## src/rtl/mips_multicycle_ctrl.sv

```systemverilog
// Multicycle MIPS control FSM (Moore). Sequences fetch/decode/execute over a
// shared ALU and unified memory for R-type, lw, sw, beq, addi and j.
// Optional feature macro: MIPS_CTRL_BNE_EN adds bne (Op=000101) via BRANCH.
//
// state   | meaning
// FETCH   | read instruction, PC <= PC+4
// DECODE  | branch target into ALUOut, dispatch on Op
// MEMADR  | effective address A+SignImm
// MEMRD   | read data memory at ALUOut
// MEMWB   | write loaded data to rt
// MEMWR   | write B to memory at ALUOut
// EXECUTE | R-type ALU op on A,B
// ALUWB   | write ALUOut to rd
// BRANCH  | compare A,B; PC <= ALUOut if taken
// ADDIEX  | A+SignImm
// ADDIWB  | write ALUOut to rt
// JUMP    | PC <= jump target
module mips_multicycle_ctrl #(
  parameter int STATE_W = 4
) (
  input  logic               clk,
  input  logic               reset,
  input  logic [5:0]         Op,
  input  logic [5:0]         Funct,
  input  logic               Zero,
  output logic               IorD,
  output logic               MemWrite,
  output logic               IRWrite,
  output logic               PCEn,
  output logic               RegDst,
  output logic               MemToReg,
  output logic               RegWrite,
  output logic               ALUSrcA,
  output logic [1:0]         ALUSrcB,
  output logic [2:0]         ALUControl,
  output logic [1:0]         PCSrc,
  output logic [STATE_W-1:0] state
);

  typedef enum logic [3:0] {
    FETCH   = 4'd0,
    DECODE  = 4'd1,
    MEMADR  = 4'd2,
    MEMRD   = 4'd3,
    MEMWB   = 4'd4,
    MEMWR   = 4'd5,
    EXECUTE = 4'd6,
    ALUWB   = 4'd7,
    BRANCH  = 4'd8,
    ADDIEX  = 4'd9,
    ADDIWB  = 4'd10,
    JUMP    = 4'd11
  } state_t;

  localparam logic [5:0] OP_RTYPE = 6'b000000;
  localparam logic [5:0] OP_LW    = 6'b100011;
  localparam logic [5:0] OP_SW    = 6'b101011;
  localparam logic [5:0] OP_BEQ   = 6'b000100;
  localparam logic [5:0] OP_BNE   = 6'b000101;
  localparam logic [5:0] OP_ADDI  = 6'b001000;
  localparam logic [5:0] OP_J     = 6'b000010;

  state_t state_q, state_d;
  logic   pc_write, branch, mem_write_c, ir_write_c, reg_write_c, branch_cond;

  // State register; reset always lands in FETCH.
  always_ff @(posedge clk) begin
    if (reset) state_q <= FETCH;
    else       state_q <= state_d;
  end

`ifdef MIPS_CTRL_BNE_EN
  logic branch_ne_q;

  // Remember in DECODE whether the branch sense is inverted (bne).
  always_ff @(posedge clk) begin
    if (reset)                 branch_ne_q <= 1'b0;
    else if (state_q == DECODE) branch_ne_q <= (Op == OP_BNE);
  end

  assign branch_cond = Zero ^ branch_ne_q;
`else
  assign branch_cond = Zero;
`endif

  // Next-state selection and per-state control decode.
  always_comb begin
    state_d     = FETCH;
    IorD        = 1'b0;
    mem_write_c = 1'b0;
    ir_write_c  = 1'b0;
    pc_write    = 1'b0;
    branch      = 1'b0;
    RegDst      = 1'b0;
    MemToReg    = 1'b0;
    reg_write_c = 1'b0;
    ALUSrcA     = 1'b0;
    ALUSrcB     = 2'b00;
    ALUControl  = 3'b010;
    PCSrc       = 2'b00;
    case (state_q)
      FETCH: begin
        ir_write_c = 1'b1;
        pc_write   = 1'b1;
        ALUSrcB    = 2'b01;
        state_d    = DECODE;
      end
      DECODE: begin
        ALUSrcB = 2'b11;
        case (Op)
          OP_LW, OP_SW: state_d = MEMADR;
          OP_RTYPE:     state_d = EXECUTE;
          OP_BEQ:       state_d = BRANCH;
`ifdef MIPS_CTRL_BNE_EN
          OP_BNE:       state_d = BRANCH;
`endif
          OP_ADDI:      state_d = ADDIEX;
          OP_J:         state_d = JUMP;
          default:      state_d = FETCH;
        endcase
      end
      MEMADR: begin
        ALUSrcA = 1'b1;
        ALUSrcB = 2'b10;
        state_d = (Op == OP_LW) ? MEMRD : MEMWR;
      end
      MEMRD: begin
        IorD    = 1'b1;
        state_d = MEMWB;
      end
      MEMWB: begin
        MemToReg    = 1'b1;
        reg_write_c = 1'b1;
      end
      MEMWR: begin
        IorD        = 1'b1;
        mem_write_c = 1'b1;
      end
      EXECUTE: begin
        ALUSrcA = 1'b1;
        case (Funct)
          6'b100010: ALUControl = 3'b110;
          6'b100100: ALUControl = 3'b000;
          6'b100101: ALUControl = 3'b001;
          6'b101010: ALUControl = 3'b111;
          default:   ALUControl = 3'b010;
        endcase
        state_d = ALUWB;
      end
      ALUWB: begin
        RegDst      = 1'b1;
        reg_write_c = 1'b1;
      end
      BRANCH: begin
        ALUSrcA    = 1'b1;
        ALUControl = 3'b110;
        PCSrc      = 2'b01;
        branch     = 1'b1;
      end
      ADDIEX: begin
        ALUSrcA = 1'b1;
        ALUSrcB = 2'b10;
        state_d = ADDIWB;
      end
      ADDIWB: reg_write_c = 1'b1;
      JUMP: begin
        PCSrc    = 2'b10;
        pc_write = 1'b1;
      end
      default: state_d = FETCH;
    endcase
  end

  // Architectural write strobes are suppressed while reset is held.
  assign MemWrite = mem_write_c & ~reset;
  assign IRWrite  = ir_write_c & ~reset;
  assign RegWrite = reg_write_c & ~reset;
  assign PCEn     = (pc_write | (branch & branch_cond)) & ~reset;
  assign state    = STATE_W'(state_q);

endmodule

```

## config.mk

```make
export PLATFORM = ihp-sg13g2
export DESIGN_NAME = mips_multicycle_ctrl
export DESIGN_NICKNAME = d
export VERILOG_FILES = /design/src/rtl/mips_multicycle_ctrl.sv
export SDC_FILE = /design/constraint.sdc
export NUM_CORES = 1
export LEC_CHECK = 0
export BUFFER_PORTS_ARGS = -buffer_cell sg13g2_buf_2
export CAP_MARGIN = 20
export CORE_AREA = 20 20 83 86
export CTS_BUF_LIST = sg13g2_buf_4 sg13g2_buf_8
export CTS_CLUSTER_SIZE = 7
export DETAILED_ROUTE_END_ITERATION = 8
export DIE_AREA = 0 0 103 106
export SYNTH_ARGS = -nofsm -noshare
export SYNTH_HDL_FRONTEND = slang
export SYNTH_SLANG_ARGS = --single-unit
```

## constraint.sdc

```tcl
create_clock -name clk -period 0.85 [get_ports clk]
set_input_delay 0.0425 -clock clk [delete_from_list [all_inputs] [get_ports clk]]
set_output_delay 0.0425 -clock clk [all_outputs]
set_load 0.005 [all_outputs]
```

### After elaboration in Yosys (flattened, before gate mapping)

Index checks and enable logic that the tools add are counted.

* input bits: 15
* word-level logic and storage cells: 52
* register bits: 4

* bitwise logic cells: 7
* muxes and demuxes: 16
* reduce and logical (&&, ||, !) cells: 8
* equality and inequality tests: 20

Operators by type and width (count)
* 6-bit == test (second input constant): 6
* 4-bit case mux with 6 select lines: 1
* 4-bit case mux with 5 select lines: 1
* 4-bit by 3-bit == test with 1-bit output (second input constant): 4
* 4-bit == test (second input constant): 4
* 3-bit case mux with 4 select lines: 1
* 1-bit two-way mux: 9
* 4-bit by 2-bit == test with 1-bit output (second input constant): 2
* 2-bit OR reduction: 4
* 6-bit by 2-bit == test with 1-bit output (second input constant): 1
* 6-bit by 3-bit == test with 1-bit output (second input constant): 1
* 6-bit by 4-bit == test with 1-bit output (second input constant): 1
* 6-bit logical NOT: 1
* 2-bit case mux with 3 select lines: 1
* 3-bit case mux with 2 select lines: 1
* 1-bit AND: 5
* 4-bit by 1-bit == test with 1-bit output (second input constant): 1
* 4-bit logical NOT: 1
* 2-bit case mux with 2 select lines: 1
* 4-bit OR reduction: 1
* 3-bit two-way mux: 1
* 3-bit OR reduction: 1
* 1-bit NOT: 1
* 1-bit bitwise OR: 1

### Logic depth before layout (Yosys ltp)

Gate-level depths: netlist of run 1.

* word-level depth: 5
* gate-level depth with buffers: 5
* gate-level depth less buffers: 4

### Worst setup path after synthesis of run 1

Ideal clock, no wire load.

* kind: reg2reg
* start point: register state_q[0] (netlist: state[0])
* end point: register state_q[0] (netlist: state[0])
* cell stages (with the launch flop): 6
* data arrival time: 0.699 ns
* period minus slack after synthesis: 0.838 ns
* library setup time: 0.139 ns
* setup slack: 0.012 ns
* buffers on the path: 1
* data required time: 0.711 ns
* cells stage by stage: dfrbpq_1 buf_16 nand2b_2 a21oi_2 o21ai_1 nor4_1

* word-level cells in the longest chain between the ends: 2
* elaborated cells on any way between the ends: 7

Ends and longest elaborated chain
* from (decl): line 63 `state_t state_q, state_d;`
* from (signal assigned): line 69 `else state_q <= state_d;`
* 4-bit == test (tied with other cells): line 101 `case (state_q)`
* 4-bit case mux with 6 select lines *: line 101

Mark *: on every way between the ends. The rest lies on a longest branch, timed or not.
A chain may end at the register's enable or synchronous reset.

### Final worst setup path of run 1

* start point: register state_q[3] (netlist: state[3])
* end point: output ALUControl[2]

* word-level cells in the longest chain between the ends: 2
* elaborated cells on any way between the ends: 3

Ends and longest elaborated chain
* 4-bit == test / 4-bit by 3-bit == test with 1-bit output (equally long branches): line 101
* 3-bit case mux with 2 select lines *: line 101
* to (decl): line 35 `output logic [2:0] ALUControl,`

Marked as above.

==> metrics.md, run 1 <==
| Metric | Value |
|---|---|
| CTS tree | `done` |
| Multi-input gate area | `720 sq um` |
| # setup viols final | `10` |
| Initial DRC Count | `53` |
| TritonCTS sink count | `4` |
| Slowest-stage cell, CP | `dfrbpq_2` |
| Crit path max-delay family | `simple AND/OR/NAND/NOR gates` |
| Max cap viols | `0` |
| Skew final | `0.00382 ns` |
| All-Layer GR Usage | `3.95%` |
| Req. time, crit path | `0.81 ns` |
| Slew Limit Headroom | `about 94%` |
| Distinct cells, synth | `28` |
| Root buffer cell | `buf_4` |
| Simple-gate area share of the yosys netlist | `47.0%` |
| Row count | `16` |
| Num ports | `34` |
| VDD IR max | `0.00346 V` |
| Synthesized area | `962 sq um` |
| Seq. cell area | `between 200 and 250 sq um` |
| Largest register FFs | `4` |
| Avg WL per Cell | `~24 microns` |
| Failing checks | `negative setup slack` |
| Core area | `3770 sq um` |
| Die Span Y | `106 microns` |
| Port Buf Inserts | `33` |
| Share of cells above drive strength 1 | `49.6%` |
| Compound-gate portion of the synthesized area | `14.5%` |
| Yosys warns | `1` |
| Layout area overhead | `62.1%` |
| Vias in the first global route | `747` |
| Clock Tree Buf Depth | `2` |
| Largest net degree at the start of global routing | `9` |
| CP Launch Type | `flip-flop` |
| Grt ovf | `0` |
| Leak Pwr | `148 nW` |
| CP Cell Sequence | `nand2b_2 -> or4_1 -> nor2b_2 -> or2_1 -> buf_2` |
| Pwr per Cell Area | `391 nW/um^2` |
| Register area share after synthesis | `about a fifth` |
| Die area | `10,900 sq um` |
| Post-Syn Instances | `slightly below 80` |
| # fillers | `253` |
| Max-fanout violation count | `0` |
| Worst EP arrival | `around 0.88 ns` |
| 1st-pass router iterations | `4` |
| Post-DR vias/cell | `5.37` |
| Pins Over Slew Limit | `0` |
| # DRC | `0` |
| Share of the core filled with cells | `41.3%` |
| CTS clk-pin slew, worst paths | `0.03 ns` |
| RSZ-0062 raised after global routing | `yes` |
| Main flop type after synthesis | `dfrbpq_1` |
| CP Class | `reg2out` |
| Outcome | `finished, violations left` |
| Largest family of logic cells by synthesized area | `simple AND/OR/NAND/NOR gates` |
| # Taps | `0` |
| Ant. Diodes | `0` |
| Hold Crit Class | `in2reg` |
| Final HPWL DP | `2420 microns` |
| Hold Buf Count CTS | `0` |
| Xor and xnor area share after synthesis | `under 10%` |
| Worst Hold Slack | `0.0743 ns` |
| Period Utilization, post-route | `109%` |
| Fmax | `~1.1 GHz` |
| TritonCTS buffer count | `3` |
| Worst-skew pair later-pin latency | `about 0.16 ns` |
| Final #Nets | `152` |
| Gpl congestion | `0.533` |
| Slowest cell delay on critical path | `0.20 ns` |
| Fin worst setup slack | `-0.0735 ns` |
| Initial antenna violation count | `0` |
| Worst Setup End Kind | `primary output` |
| Overall routed net length | `around 3200 microns` |
| Worst-Margin Slew | `0.159 ns` |
| Mux cell area share after synthesis | `1.89%` |
| Initial Util | `25.5%` |
| H-tree depth | `1` |
| Hold Fails Final Rpt | `0` |
| Yosys reg bits | `4` |
| Die width | `103 microns` |
| Crit path buf inv count | `1` |
| Post-DRT Antenna Nets | `0` |
| Global-route wire length before repair | `4670 microns` |
| Average size of a mapped cell | `between 10 and 15 sq um` |
| Total number of vias | `725` |
| Min Clock Period, post-route | `0.923 ns` |
| Max FO, Critical Path | `4` |
## cell type report
class	instances	share of cell area [%]
clock buffers	3	2.79
flip-flops and latches	4	13.0
tie cells	4	1.86
repair buffers	54	34.3
multi-input cells	65	46.2
inverters	5	1.75
## repair_timing
action,in CTS,in global routing
gates resized for setup,13,15
endpoints found under the setup margin,11,17
pin swaps,4,4
setup buffers,10,0
## Yosys cell counts (2+ instances only)
cell / instances / area, sq um
nand3b_1: 2 / 25.4
a22oi_1: 2 / 21.7
o21ai_1: 5 / 45.4
nor2b_1: 3 / 27.2
dfrbpq_1: 4 / 196
nand2b_1: 4 / 36.3
a21oi_1: 5 / 45.4
nand2b_2: 2 / 29.0
nor2_1: 10 / 72.6
and2_1: 2 / 18.1
or2_1: 5 / 45.4
nor4_1: 3 / 32.7
nand2_1: 2 / 14.5
or4_1: 3 / 43.5
nor3_1: 8 / 72.6
xnor2_1: 2 / 29.0
inv_1: 5 / 27.2
buf_2: 2 / 18.1
## routing by layer
metal	part of all wire (%)	wire length [microns]	GRT usage (%)	up-vias
Metal5	0	0	0	-
Metal4	1.4	46	0	0
Metal3	39	1260	5.27	11
Metal2	60	1920	11.5	329
Metal1	-	-	-	385
## power breakdown
part | switching [mW] | internal, mW
clock network | 0.0618 | 0.128
registers | 0.00259 | 0.263
logic | 0.0689 | 0.0847
total | 0.133 | 0.476
## layout by cell type, fill, tap and decap left out, drive strengths merged
master / n
nand3: 1
a21o: 1
nor3: 8
or2: 5
or3: 1
buf: 57
and2: 2
a22oi: 2
a21oi: 6
xor2: 1
tiehi: 4
o21ai: 5
nand3b: 2
nor2b: 4
nand2b: 6
dfrbpq: 4
nor4: 3
or4: 3
xnor2: 2
nor2: 10
nand2: 2
inv: 5
mux2: 1
## metrics by stage
step	setup slack [ns]	TNS [ns]	instances	power, mW	area (sq um)
global placement	0.0394	0	124	0.385	1300
detailed placement	0.0391	0	124	0.388	1300
global route	-0.135	-1.02	135	0.634	1560
finish	-0.0735	-0.380	135	0.609	1560
CTS	-0.0770	-0.280	136	0.592	1480
floorplan	0.0120	0	82	0.340	983
## worst register-to-register path, stage by stage (launching register included)
cell	delay, ns
dfrbpq_2	0.19
buf_4	0.09
nand2b_2	0.06
buf_2	0.10
nor2_2	0.06
o21ai_1	0.09
buf_1	0.09
a21oi_1	0.06
## logic make-up after synthesis
group,count (synthesis)
other,1
buffers and inverters,9
muxes,1
xor gates and xnor gates,3
DFF,4
AOI/OAI and AO/OA,14
and+or+nand+nor,47
## worst paths after layout
| check | endpoint | startpoint | slack (ns) | cells past startpoint |
|---|---|---|---|---|
| worst max-delay path | ALUControl[2] | state[3] | -0.07 | 5 |
| worst min register to register | state[1] | state[3] | 0.46 | 4 |
| worst min-delay path | state[3] | reset | 0.07 | 2 |
| worst max register to register | state[1] | state[0] | -0.01 | 7 |
Note: power is estimated with default switching activity, not from simulation.
==> run 2: changes to the inputs <==
Settings changed: CTS_BUF_LIST sg13g2_buf_4 sg13g2_buf_8 to sg13g2_buf_16.
==> metrics.md, run 2 (synthesized netlist as in run 1, its figures left out) <==
| Metric | Value |
|---|---|
| Layout area overhead | `67.9%` |
| Core area | `between 3000 and 4000 sq um` |
| Initial antenna violation count | `0` |
| Initial Util | `25.5%` |
| 1st-pass router iterations | `2` |
| Pins Over Slew Limit | `0` |
| RSZ-0062 raised after global routing | `yes` |
| # Taps | `0` |
| Gpl congestion | `0.533` |
| All-Layer GR Usage | `3.97%` |
| Commonest non-fill, non-tap cells in the layout | `buf_2 (36), buf_1 (14), nor2_1 (7), nor3_1 (7)` |
| CP Class | `reg2out` |
| Row count | `16` |
| Max FO, Critical Path | `3` |
| CTS clk-pin slew, worst paths | `0.02 ns` |
| Final cell count without fillers | `136` |
| Routed Metal4 length | `21 microns` |
| Share of cells above drive strength 1 | `43.4%` |
| VDD IR max | `0.00694 V` |
| Worst Setup End Kind | `primary output` |
| Overall routed net length | `approximately 3100 microns` |
| Max-fanout violation count | `0` |
| Initial DRC Count | `41` |
| Min Clock Period, post-route | `0.890 ns` |
| Largest net degree at the start of global routing | `9` |
| Vias in the first global route | `730` |
| Fmax | `~1.1 GHz` |
| Largest register FFs | `4` |
| TritonCTS sink count | `4` |
| Ant. Diodes | `0` |
| Die Span Y | `106 microns` |
| Period Utilization, post-route | `105%` |
| Commonest non-fill, non-tap cell in the layout | `buf_2` |
| Pwr per Cell Area | `635 nW/um^2` |
| Worst-skew pair later-pin latency | `0.12 ns` |
| Post-DR vias/cell | `5.34` |
| Wire length on Metal2 | `1830 microns` |
| Outcome | `finished, violations left` |
| # DRC | `0` |
| Slew Limit Headroom | `93.4%` |
| Max Used Layer | `Metal4` |
| Fin worst setup slack | `-0.0399 ns` |
| Final HPWL DP | `2420 microns` |
| Global-route wire length before repair | `4640 microns` |
| Max cap viols | `0` |
| Post-DRT Antenna Nets | `0` |
| Total power | `1.03 mW` |
| Wire length on Metal3 | `1280 microns` |
| CTS tree | `done` |
| Req. time, crit path | `0.81 ns` |
| Hold Fails Final Rpt | `0` |
| Num ports | `34` |
| Grt ovf | `0` |
| CP Launch Type | `flip-flop` |
| Die width | `103 microns` |
| Clock Tree Buf Depth | `2` |
| Leak Pwr | `145 nW` |
| Worst-Margin Slew | `0.165 ns` |
| TritonCTS buffer count | `3` |
| Hold Buf Count CTS | `0` |
| Failing checks | `negative setup slack` |
| Final #Nets | `around 150` |
| Worst EP arrival | `0.85 ns` |
| Avg WL per Cell | `23.0 microns` |
| # setup viols final | `6` |
| Placed Instances | `124` |
| Hold Crit Class | `in2reg` |
| Die area | `10,900 sq um` |
| Port Buf Inserts | `33` |
| Total number of vias | `726` |
| Root buffer cell | `buf_16` |
| # fillers | `between 200 and 300` |
| Skew final | `0.000382 ns` |
| H-tree depth | `1` |
[run 2: cell types whose count changed in the layout (fill, tap and decap cells not counted), sizes merged]
cell / previous run / this run
buf: 57 / 58
[run 2: layer usage]
layer   up-vias  GRT usage (%)
Metal1      388              -
Metal4        0              0
Metal3        6           5.40
Metal2      332           11.4
Metal5        -              0
[run 2: worst max-delay path, cell delays in order, from the launching register on]
cell	delay [ns]
dfrbpq_2	0.19
nand2b_2	0.10
buf_2	0.09
nand3b_1	0.12
o21ai_1	0.06
and2_1	0.10
buf_2	0.07
[run 2: per-stage QoR]
step | setup slack, ns | util [%] | setup TNS [ns] | hold slack [ns] | area, sq um
floorplan | 0.0120 | - | 0 | 0.104 | 983
global placement | 0.0394 | 34.5 | 0 | 0.225 | 1300
detailed placement | 0.0391 | 34.5 | 0 | 0.226 | 1300
CTS | -0.0306 | 40.9 | -0.0510 | 0.101 | 1540
global route | -0.111 | 42.8 | -0.667 | 0.117 | 1610
finish | -0.0399 | 42.8 | -0.160 | 0.111 | 1610
[run 2: worst paths after layout]
| check | endpoint | from | slack [ns] | cells past startpoint |
|---|---|---|---|---|
| max | RegWrite | state[0] | -0.04 | 6 |
| min | state[3] | reset | 0.11 | 2 |
| max reg2reg | state[1] | state[0] | -0.03 | 7 |
| min reg2reg | state[1] | state[3] | 0.46 | 4 |
[run 2: power by group]
group,switching [mW],total [mW],internal [mW]
registers,0.00297,0.267,0.264
clock network,0.0997,0.611,0.511
logic,0.0668,0.148,0.0813
[run 2: area by class of cell]
class                      count  area [sq um]  share of cell area (%)
clock buffer                   3           136                    8.43
sequential                     4           203                    12.6
multi-input combinational     65           691                    42.8
tie                            4          29.0                    1.80
timing repair buffer          55           528                    32.7
inverter                       5          27.2                    1.69
[run 2: what timing repair did]
item                                    CTS  global route
endpoints found under the hold margin     0             0
pin swaps                                 3             5
setup buffers                             7             3
endpoints found under the setup margin    9            15
gates resized for setup                  10             9
==> run 3: changes to the inputs <==
Settings changed: REMOVE_ABC_BUFFERS set to 1, SKIP_LAST_GASP set to 1.
Clock period 0.85 ns to 0.8 ns, I/O delays scaled along.
==> metrics.md, run 3 (synthesized netlist as in run 1, its figures left out) <==
| Metric | Value |
|---|---|
| Outcome | `finished, violations left` |
| Failing checks | `negative setup slack` |
| Initial antenna violation count | `0` |
| Row count | `16` |
| Vias in the first global route | `slightly above 800` |
| 1st-pass router iterations | `4` |
| Die area | `between 10,000 and 15,000 sq um` |
| Pwr per Cell Area | `625 nW/um^2` |
| Fin Setup TNS | `-0.638 ns` |
| Grt ovf | `0` |
| Gpl congestion | `approximately 0.57` |
| All-Layer GR Usage | `4.47%` |
| Worst-Margin Slew | `0.154 ns` |
| Flop pwr share | `25.6%` |
| Initial DRC Count | `76` |
| Slew Limit Headroom | `approximately 94%` |
| Seq. cell area | `203 sq um` |
| VDD IR max | `0.00759 V` |
| Worst-skew pair later-pin latency | `0.12 ns` |
| Clock Tree Buf Depth | `2` |
| Post-DR vias/cell | `5.17` |
| Largest register FFs | `4` |
| CP Launch Type | `flip-flop` |
| Max cap viols | `0` |
| Port Buf Inserts | `33` |
| Post-DRT Antenna Nets | `0` |
| # DRC | `0` |
| Max FO, Critical Path | `4` |
| TritonCTS buffer count | `3` |
| Share of cells above drive strength 1 | `52.4%` |
| Die Span Y | `106 microns` |
| Req. time, crit path | `0.76 ns` |
| Ant. Diodes | `0` |
| Die width | `between 100 and 150 microns` |
| Hold Crit Class | `in2reg` |
| Final #Nets | `approximately 160` |
| Commonest non-fill, non-tap cell in the layout | `buf_2` |
| Cell internal pwr | `roughly 0.92 mW` |
| Slowest-stage cell, CP | `or4_1` |
| Period Utilization, post-route | `113%` |
| CP Class | `reg2out` |
| Global-route wire length before repair | `5310 microns` |
| Worst EP arrival | `between 0.8 and 0.9 ns` |
| # fillers | `approximately 250` |
| CTS tree | `done` |
| TritonCTS sink count | `4` |
| RSZ-0062 raised after global routing | `yes` |
| Pins Over Slew Limit | `0` |
| Total power | `1.11 mW` |
| Switching share of power | `17.1%` |
| Core area | `3770 sq um` |
| Final HPWL DP | `2520 microns` |
| CP Cell Sequence | `nand2b_2 -> or4_1 -> buf_1 -> nor2_2 -> buf_2` |
| Fmax | `about 1.1 GHz` |
| Fin worst setup slack | `-0.100 ns` |
| Skew final | `0.00102 ns` |
| Placed Instances | `130` |
| Hold Fails Final Rpt | `0` |
| Psw | `about 0.19 mW` |
| Max-fanout violation count | `0` |
| Slowest cell delay on critical path | `~0.23 ns` |
| Root buffer cell | `buf_16` |
| Num ports | `34` |
| Hold Buf Count CTS | `0` |
| CTS clk-pin slew, worst paths | `0.02 ns` |
| Worst Setup End Kind | `primary output` |
| Initial Util | `25.5%` |
| Largest net degree at the start of global routing | `9` |
| Commonest non-fill, non-tap cells in the layout | `buf_2 (44), buf_1 (14), nor2_1 (6), nor3_1 (6)` |
| Comb pwr share | `15.6%` |
| Total number of vias | `750` |
| # Taps | `0` |
| Final cell count without fillers | `145` |
| H-tree depth | `1` |
| Leak Pwr | `135 nW` |
| Avg WL per Cell | `23.3 microns` |
| Overall routed net length | `3380 microns` |
| Min Clock Period, post-route | `0.900 ns` |
| Multi-input gate area | `744 sq um` |
| Layout area overhead | `84.3%` |
| # setup viols final | `12` |
| Clock share of power | `between 50% and 60%` |
==> run 3: changes by cell type in the layout (fill, tap and decap cells not counted) <==
| cell | previous run | this run |
|---|---|---|
| a21oi_1 | 5 | 2 |
| a21oi_2 | 1 | 4 |
| buf_2 | 36 | 44 |
| buf_4 | 2 | 1 |
| buf_8 | 3 | 5 |
| nor2_1 | 7 | 6 |
| nor2_2 | 3 | 4 |
| nor2b_1 | 2 | 1 |
| nor2b_2 | 2 | 3 |
| nor3_1 | 7 | 6 |
| nor3_2 | 1 | 2 |
| nor4_1 | 2 | 0 |
| nor4_2 | 1 | 3 |
==> run 3: area by class of cell <==
cell class	instances	share of cell area, %
multi-input combinational	65	42.0
sequential	4	11.5
timing repair buffer	64	35.7
inverter	5	1.54
clock buffer	3	7.68
tie	4	1.64
==> run 3: timing repair <==
action | 4_1_cts | 5_1_grt
endpoints found under the hold margin | 0 | 0
endpoints found under the setup margin | 15 | 18
pin swaps | 7 | 5
gates resized for setup | 17 | 22
setup buffers | 13 | 2
==> run 3: stage by stage <==
step	hold slack, ns	worst slack [ns]	utilization, %	cell area [sq um]
6_report	0.113	-0.100	47.0	1770
5_1_grt	0.127	-0.153	47.0	1770
4_1_cts	0.0993	-0.110	43.9	1660
3_5_place_dp	0.215	-0.0783	35.7	1350
3_3_place_gp	0.220	-0.0784	35.7	1350
2_1_floorplan	0.101	-0.0747	-	905
==> run 3: layer usage <==
| layer | vias to the layer above | GRT usage, % | routed length, microns | part of all wire [%] |
|---|---|---|---|---|
| Metal1 | 406 | - | - | - |
| Metal2 | 342 | 12.6 | 1950 | 58 |
| Metal3 | 2 | 6.29 | 1420 | 42 |
| Metal4 | 0 | 0 | 4 | 0.12 |
| Metal5 | - | 0 | 0 | 0 |
==> run 3: worst paths after layout <==
check / startpoint / end / slack [ns] / cells past startpoint
hold / removal: reset / state[3] / 0.11 / 2
setup / recovery: state[0] / ALUControl[0] / -0.10 / 5
setup reg to reg: state[0] / state[1] / -0.07 / 6
hold reg to reg: state[2] / state[3] / 0.43 / 3
==> run 3: power groups by stage <==
stage	sequential, mW	clock (mW)	combinational (mW)
after floorplan	0.287	0	0.0544
after global routing	0.284	0.672	0.189
after detailed placement	0.283	0	0.134
after CTS	0.283	0.653	0.160
final	0.283	0.652	0.173
after global placement	0.283	0	0.132
==> run 3: worst max-delay path: cells and delay by family, from the launching register on <==
kind	cells	cell delay [ns]
simple gates	3	0.40
flops	1	0.18
buf+inv	2	0.17
